--- config.mk ---
export PLATFORM = asap7
export DESIGN_NAME = mac_sched
export DESIGN_NICKNAME = d
export VERILOG_FILES = /design/src/rtl/mac_pkg.sv /design/src/rtl/rr_arb2.sv /design/src/rtl/mac_sched.sv
export SDC_FILE = /design/constraint.sdc
export NUM_CORES = 1
export LEC_CHECK = 0
export BUFFER_PORTS_ARGS = -buffer_cell BUFx2_ASAP7_75t_R
export CAP_MARGIN = 20
export CELL_PAD_IN_SITES_DETAIL_PLACEMENT = 1
export CELL_PAD_IN_SITES_GLOBAL_PLACEMENT = 2
export CORE_UTILIZATION = 34
export CORNER = TC
export CTS_BUF_LIST = BUFx2_ASAP7_75t_R
export DETAILED_ROUTE_END_ITERATION = 10
export GPL_TIMING_DRIVEN = 1
export PLACE_DENSITY_LB_ADDON = 0.1
export SETUP_SLACK_MARGIN = 50.0
export SYNTH_ARGS = -nofsm -noshare
export SYNTH_HDL_FRONTEND = slang
export SYNTH_HIERARCHICAL = 1
export SYNTH_MINIMUM_KEEP_SIZE = 0
export SYNTH_SLANG_ARGS = --single-unit
--- constraint.sdc ---
# times in ps, capacitances in fF
create_clock -name clk -period 270 [get_ports clk]
set_input_delay 54 -clock clk [delete_from_list [all_inputs] [get_ports clk]]
set_output_delay 54 -clock clk [all_outputs]
set_load 10 [all_outputs]
--- src/rtl/mac_pkg.sv ---
// Shared definitions for the mac_sched scheduler: datapath widths, the
// requester id width, the beat counter width and the FSM state encoding.
package mac_pkg;

    localparam int W_IN  = 4;   // operand width
    localparam int W_ACC = 12;  // accumulator / result width
    localparam int ID_W  = 1;   // requester id width (two requesters)
    localparam int CNT_W = 8;   // beat counter, covers LEN up to 255

    typedef enum logic [2:0] {
        IDLE = 3'd0,
        CLR  = 3'd1,
        RUN  = 3'd2,
        WAIT = 3'd3,
        DONE = 3'd4
    } state_t;

endpackage

--- src/rtl/rr_arb2.sv ---
// rr_arb2: two-way arbiter used by mac_sched to pick the next job owner.
//
// Configuration macro: MAC_SCHED_PRIO_EN
//   undefined : round-robin. The pointed requester wins if it is requesting,
//               otherwise the other one. On advance the pointer moves to the
//               requester that did not own the finished job.
//   defined   : fixed priority, requester 0 wins whenever it requests; the
//               pointer is not consulted.
//
// Ports:
//   clk, rst  clock, asynchronous active-low reset
//   req[1:0]  request vector (bit N = requester N valid)
//   advance   one-cycle pulse when a job finishes
//   owner     id of the requester whose job is finishing
//   gnt[1:0]  one-hot grant, all zero when nobody requests
//   gnt_id    encoded grant
module rr_arb2
    import mac_pkg::*;
(
    input  logic       clk,
    input  logic       rst,
    input  logic [1:0] req,
    input  logic       advance,
    input  logic       owner,
    output logic [1:0] gnt,
    output logic       gnt_id
);

    logic ptr_r;

    // Round-robin pointer: after a job the other requester gets first pick.
    always_ff @(posedge clk or negedge rst) begin
        if (!rst) begin
            ptr_r <= 1'b0;
        end else if (advance) begin
            ptr_r <= ~owner;
        end else begin
            ptr_r <= ptr_r;
        end
    end

    // Grant selection.
    always_comb begin
        gnt_id = 1'b0;
`ifdef MAC_SCHED_PRIO_EN
        if (req[0]) begin
            gnt_id = 1'b0;
        end else begin
            gnt_id = 1'b1;
        end
`else
        if (req[ptr_r]) begin
            gnt_id = ptr_r;
        end else begin
            gnt_id = ~ptr_r;
        end
`endif
        if (req == 2'b00) begin
            gnt = 2'b00;
        end else if (gnt_id) begin
            gnt = 2'b10;
        end else begin
            gnt = 2'b01;
        end
    end

endmodule

--- src/rtl/mac_sched.sv ---
// mac_sched: schedules jobs from two requesters onto one shared 4x4-bit MAC.
// A job is LEN operand pairs; the block clears the accumulator, streams the
// granted requester's pairs to the MAC, waits one cycle for the accumulator
// to settle and returns the sum tagged with the requester id.
//
// Configuration macro: MAC_SCHED_PRIO_EN (fixed priority instead of
// round-robin, implemented inside rr_arb2).
//
// Ports:
//   clk, rst                    clock, asynchronous active-low reset
//   reqN_valid/reqN_a/reqN_b    operand pair stream from requester N
//   reqN_ready                  pair accepted (only in RUN, only the owner)
//   mac_clr                     one-cycle accumulator clear
//   mac_en, mac_a, mac_b        accumulate strobe and operands
//   mac_acc                     registered accumulator value from the MAC
//   res_valid/res_id/res_data   one-cycle result strobe, owner, sum
//   busy                        high whenever the FSM is not IDLE
module mac_sched
    import mac_pkg::*;
#(
    parameter int LEN = 4
) (
    input  logic             clk,
    input  logic             rst,
    input  logic             req0_valid,
    input  logic [W_IN-1:0]  req0_a,
    input  logic [W_IN-1:0]  req0_b,
    output logic             req0_ready,
    input  logic             req1_valid,
    input  logic [W_IN-1:0]  req1_a,
    input  logic [W_IN-1:0]  req1_b,
    output logic             req1_ready,
    output logic             mac_clr,
    output logic             mac_en,
    output logic [W_IN-1:0]  mac_a,
    output logic [W_IN-1:0]  mac_b,
    input  logic [W_ACC-1:0] mac_acc,
    output logic             res_valid,
    output logic             res_id,
    output logic [W_ACC-1:0] res_data,
    output logic             busy
);

    localparam logic [CNT_W-1:0] LAST_BEAT = CNT_W'(LEN - 1);

    state_t            state_r;
    logic [CNT_W-1:0]  cnt_r;
    logic [ID_W-1:0]   grant_r;
    logic              req0_ready_r;
    logic              req1_ready_r;
    logic              mac_clr_r;
    logic              res_valid_r;
    logic              res_id_r;
    logic [W_ACC-1:0]  res_data_r;
    logic              busy_r;

    logic [1:0]        arb_gnt_s;
    logic              arb_gnt_id_s;
    logic              sel_valid_s;
    logic [W_IN-1:0]   sel_a_s;
    logic [W_IN-1:0]   sel_b_s;
    logic              beat_s;

    rr_arb2 u_arb (
        .clk     (clk),
        .rst     (rst),
        .req     ({req1_valid, req0_valid}),
        .advance (state_r == DONE),
        .owner   (grant_r),
        .gnt     (arb_gnt_s),
        .gnt_id  (arb_gnt_id_s)
    );

    // Route the granted requester's stream towards the MAC.
    always_comb begin
        sel_valid_s = 1'b0;
        sel_a_s     = {W_IN{1'b0}};
        sel_b_s     = {W_IN{1'b0}};
        if (grant_r == 1'b1) begin
            sel_valid_s = req1_valid;
            sel_a_s     = req1_a;
            sel_b_s     = req1_b;
        end else begin
            sel_valid_s = req0_valid;
            sel_a_s     = req0_a;
            sel_b_s     = req0_b;
        end
    end

    // A ready register is only ever set for the owner during RUN, so the
    // OR of both is the owner's ready.
    assign beat_s = sel_valid_s & (req0_ready_r | req1_ready_r);

    assign mac_en     = beat_s;
    assign mac_a      = beat_s ? sel_a_s : {W_IN{1'b0}};
    assign mac_b      = beat_s ? sel_b_s : {W_IN{1'b0}};
    assign req0_ready = req0_ready_r;
    assign req1_ready = req1_ready_r;
    assign mac_clr    = mac_clr_r;
    assign res_valid  = res_valid_r;
    assign res_id     = res_id_r;
    assign res_data   = res_data_r;
    assign busy       = busy_r;

    // Job FSM with beat counter and registered control/result outputs.
    always_ff @(posedge clk or negedge rst) begin
        if (!rst) begin
            state_r      <= IDLE;
            cnt_r        <= {CNT_W{1'b0}};
            grant_r      <= 1'b0;
            req0_ready_r <= 1'b0;
            req1_ready_r <= 1'b0;
            mac_clr_r    <= 1'b0;
            res_valid_r  <= 1'b0;
            res_id_r     <= 1'b0;
            res_data_r   <= {W_ACC{1'b0}};
            busy_r       <= 1'b0;
        end else begin
            case (state_r)
                IDLE: begin
                    if (arb_gnt_s != 2'b00) begin
                        grant_r   <= arb_gnt_id_s;
                        mac_clr_r <= 1'b1;
                        busy_r    <= 1'b1;
                        state_r   <= CLR;
                    end else begin
                        state_r   <= IDLE;
                    end
                end
                CLR: begin
                    mac_clr_r    <= 1'b0;
                    cnt_r        <= {CNT_W{1'b0}};
                    req0_ready_r <= (grant_r == 1'b0);
                    req1_ready_r <= (grant_r == 1'b1);
                    state_r      <= RUN;
                end
                RUN: begin
                    if (beat_s) begin
                        cnt_r <= cnt_r + {{(CNT_W-1){1'b0}}, 1'b1};
                        if (cnt_r == LAST_BEAT) begin
                            req0_ready_r <= 1'b0;
                            req1_ready_r <= 1'b0;
                            state_r      <= WAIT;
                        end else begin
                            state_r      <= RUN;
                        end
                    end else begin
                        state_r <= RUN;
                    end
                end
                WAIT: begin
                    // The last beat's update is visible on mac_acc now.
                    res_valid_r <= 1'b1;
                    res_data_r  <= mac_acc;
                    res_id_r    <= grant_r;
                    state_r     <= DONE;
                end
                DONE: begin
                    res_valid_r <= 1'b0;
                    res_data_r  <= {W_ACC{1'b0}};
                    res_id_r    <= 1'b0;
                    busy_r      <= 1'b0;
                    state_r     <= IDLE;
                end
                default: begin
                    req0_ready_r <= 1'b0;
                    req1_ready_r <= 1'b0;
                    mac_clr_r    <= 1'b0;
                    res_valid_r  <= 1'b0;
                    busy_r       <= 1'b0;
                    state_r      <= IDLE;
                end
            endcase
        end
    end

endmodule

==> impl.org <==
** Place
- Count of input and output buffers :: 58
- The number of placed instances, taps included, is 334.
- Once placement finished, the instance area stood at 33.1 µm².
- Weighted congestion at the end of routability-driven global placement :: 0.570
- Detailed-placement wirelength estimate :: 434 µm

** Floorplan
- Standard-cell rows :: 31
- The core region is 70.5 µm².
- The die is 10.5 µm wide.
- Die area :: 110 µm²
- The initial utilization of the core area, before any placement, comes to 0.346.
- The die is 10.5 µm tall.
- Io pins :: 59

** STA
- Slew headroom :: 0.558
- Final Hold Fails :: 0
- Total of endpoints with negative setup slack in the final report :: 15
- Of the available clock period, the critical path in the final layout requires 1.18.
- PnR worst setup slack :: -49.6 ps
- Transition time of the tightest slew-check pin :: 141 ps
- Setup TNS after final layout :: -465 ps
- RSZ-0062 raised after global routing :: yes
- Highest clock rate :: 3.13 GHz
- Shortest period the worst path allows :: 320 ps
- Final max-slew violation count :: 0
- Between clock sinks in the finished design, the worst skew comes to 5.65 ps.

** Yosys
- Of the synthesized area, sequential elements account for 0.482.
- Counting distinct cell types in the post-synthesis netlist gives 28.
- After synthesis, the cell types taking the most area are DFFASRHQNx1_ASAP7_75t_R 48%, AND2x2_ASAP7_75t_R 7.5%, AO22x1_ASAP7_75t_R 7.0%.
- Gate Count Post-Synth :: 176
- Netlist area before placement :: 24.4 µm²
- Summed over all instances, the cell type with the most area after synthesis is DFFASRHQNx1_ASAP7_75t_R.
- Yosys warnings :: 33
- Of the post-synthesis cell area, the dominant cell type holds 0.482.
- Counting flops and latches in the post-synthesis netlist gives 31.
- Each instance of the synthesized netlist takes up on average 0.139 µm².

** Power
- The share of total power dissipated in sequential elements is 0.204.
- VDD sags by at most 0.00583 V.
- Summed over all cells, the static leakage comes to 35.4 nW.
- Combinational cell fraction of total power :: 0.724
- Overall power consumption after layout is estimated at 1.00 mW.
- Of the total power, the clock network draws 0.072.
- Net Sw Frac :: 0.462
- For this design the ratio of total power to cell area is 25500 nW/µm².
- The analysis attributes to net switching a power of 0.463 mW.
- Internal power :: 0.538 mW

** Finish
- Sequential standard cell area :: 11.8 µm²
- # nets final :: 327
- Ratio of cells with drive above 1 in the final layout :: 0.493
- Once layout is done, the placed cells without fillers occupy 39.3 µm².
- In the final layout, the multi-input gates occupy 12.0 µm².
- Compared with the post-synthesis result, the final layout area differs by 61.1%.
- Final design utilization :: 0.557
- Fill cells in the final layout number 509.
- Filler-free cell count of the finished design :: 358
- The repair_antennas step left the layout with diodes totalling 0.

** Drt
- The first TritonRoute pass finished after 2 iterations.
- Count of unresolved DRC violations after routing :: 0
- For this block, the initial DRC count from the detailed router was 41.
- The routed design uses 40 µm of M4 wire.
- Post-DR vias/cell :: 5.66
- Once detail routing completed, the nets flagged for antenna violations numbered 0.
- Summed over all nets, wire length on M3 after detailed routing comes to 320 µm.
- Average wire per cell in the routed design :: 1.80 µm
- Total wire length after detailed routing :: 644 µm
- The detailed router put a total of 262 µm of wire on M2.
- Detailed-route via count :: 2027

** GRT
- Global-route total usage across every layer :: 0.0762
- The first global-routing pass estimated 1060 µm of wire.
- Largest net degree at the start of global routing :: 32
- Number of global-route vias before repair :: 2118
- Overall overflow remaining after global route :: 0

** Clocking
- Total CTS buffers :: 5
- Clock insertion delay at the later pin of the skew report :: 52 ps
- In this run the clock root is driven by a BUFx2_ASAP7_75t_R.
- TritonCTS clock tree :: done
- Htree depth :: 2
- Clock-pin slew was measured on the worst setup and hold paths at 34 ps.
- CTS saw 31 sinks.
- Clock buffer depth :: 2

** Worst setup path
- The worst setup path is of the register to primary output kind.
- STA puts the critical path data required time at 216 ps.
- CP Launch Type :: register
- The worst register-to-register path has a setup slack of -13 ps.
- Worst endpoint data arrival time :: 266 ps
- Crit. End Element :: primary output
- Of all nets on the critical path, the largest fanout is 6.

** Run status
- The final reports fail on negative setup slack.
- Outcome :: finished with violations

** Job
- The tool flagged a number of max-cap violations equal to 0.

** Worst hold path
- Path type of the worst min-delay path :: input port to async pin
==> worst max-delay path, stage by stage (launching register included) <==
cell                     delay, ps
DFFASRHQNx1_ASAP7_75t_R         78
BUFx3_ASAP7_75t_R               31
BUFx6f_ASAP7_75t_R              19
AND2x2_ASAP7_75t_R              20
AO21x1_ASAP7_75t_R              24
AND2x4_ASAP7_75t_R              22
BUFx12f_ASAP7_75t_R             19
==> area by class of cell <==
type	count	share of cell area
multi-input combinational	104	0.305
sequential	31	0.299
timing repair buffer	88	0.258
tap	62	0.0460
inverter	33	0.0408
tie	31	0.0345
clock buffer	5	0.00928
clock inverter	3	0.00519
timing repair inverter	1	0.00186
==> cells in the mapped netlist <==
cell type and n:
XOR2x2_ASAP7_75t_R 1, OR3x1_ASAP7_75t_R 5, OA21x2_ASAP7_75t_R 4, AO221x1_ASAP7_75t_R 1, OR4x1_ASAP7_75t_R 3, OAI21x1_ASAP7_75t_R 2
NOR2x1_ASAP7_75t_R 5, AND5x1_ASAP7_75t_R 2, AND4x1_ASAP7_75t_R 1, BUFx2_ASAP7_75t_R 6, BUFx3_ASAP7_75t_R 1, AOI21x1_ASAP7_75t_R 3
AND2x4_ASAP7_75t_R 1, AND3x1_ASAP7_75t_R 7, INVx1_ASAP7_75t_R 31, AO31x2_ASAP7_75t_R 1, NAND2x1_ASAP7_75t_R 3, AO21x2_ASAP7_75t_R 2
OA211x2_ASAP7_75t_R 3, NOR2x2_ASAP7_75t_R 1, AO21x1_ASAP7_75t_R 19, AO22x1_ASAP7_75t_R 13, AND2x2_ASAP7_75t_R 21, INVx2_ASAP7_75t_R 2
OR5x1_ASAP7_75t_R 2, AO32x1_ASAP7_75t_R 3, DFFASRHQNx1_ASAP7_75t_R 31, TIEHIx1_ASAP7_75t_R 2
==> logic make-up (layout without fill, tap and decap cells) <==
logic type      count (synthesis)  in the layout  synth area share
simple gates                   51             52             0.195
buf+inv                        40            130            0.0819
compound gates                 51             51             0.231
xor+xnor                        1              1           0.00658
flops                          31             31             0.482
other cells                     2             31           0.00359
==> power by group through the flow <==
stage / Sequential, mW / Combinational, mW / Clock [mW]
2_1_floorplan: 0.213 / 0.426 / 0
3_3_place_gp: 0.208 / 0.534 / 0
3_5_place_dp: 0.209 / 0.534 / 0
4_1_cts: 0.203 / 0.670 / 0.0742
5_1_grt: 0.206 / 0.749 / 0.0788
6_report: 0.204 / 0.724 / 0.0725
==> what timing repair did <==
item,4_1_cts,5_1_grt
pin swaps,16,1
hold buffers,0,0
gates cloned,2,1
setup buffers,10,3
endpoints found under the setup margin,51,50
gates resized for setup,80,37
==> final timing paths <==
check,startpoint,end,cells past startpoint
setup / recovery,grant_r,mac_a[1],6
hold / removal,rst,res_data[2],1
setup reg to reg,grant_r,cnt_r[1],8
hold reg to reg,res_data[3],res_data[3],2
max in group asynchronous,rst,grant_r,1
min in group clk,mac_acc[4],res_data[4],2
==> per-stage QoR <==
stage	setup WS (ps)	hold WS, ps
5_1_grt	-58.6	12.2
6_report	-49.6	16.1
4_1_cts	-46.2	15.6
2_1_floorplan	11.9	32.8
3_5_place_dp	-4.74	62.6
3_3_place_gp	-1.91	63.3
==> state kept, by name, summed over array words and instances, names as in the netlist <==
register,cells
busy,1
cnt_r,8
grant_r,1
mac_clr,1
req0_ready,1
req1_ready,1
res_data,12
res_id,1
res_valid,1
state_r,3
u_arb/ptr_r,1
==> layout by cell type (no fill, tap or decap), drive strengths merged, types with 4 or more instances in the layout <==
master and n:
AO22 13, BUF 93, AND3 7, AND2 22
OA21 4, INV 37, AO21 21, NOR2 7
OR3 5, TIEHI 31, DFFASRHQN 31
==> metal layers <==
layer  global-route usage  part of all wire
M3                  0.160              0.50
M6                      0                 0
M2                  0.161              0.41
M4                 0.0261             0.062
M5                 0.0222             0.031
M7                      0                 0
(Power assumes the default switching activity.)
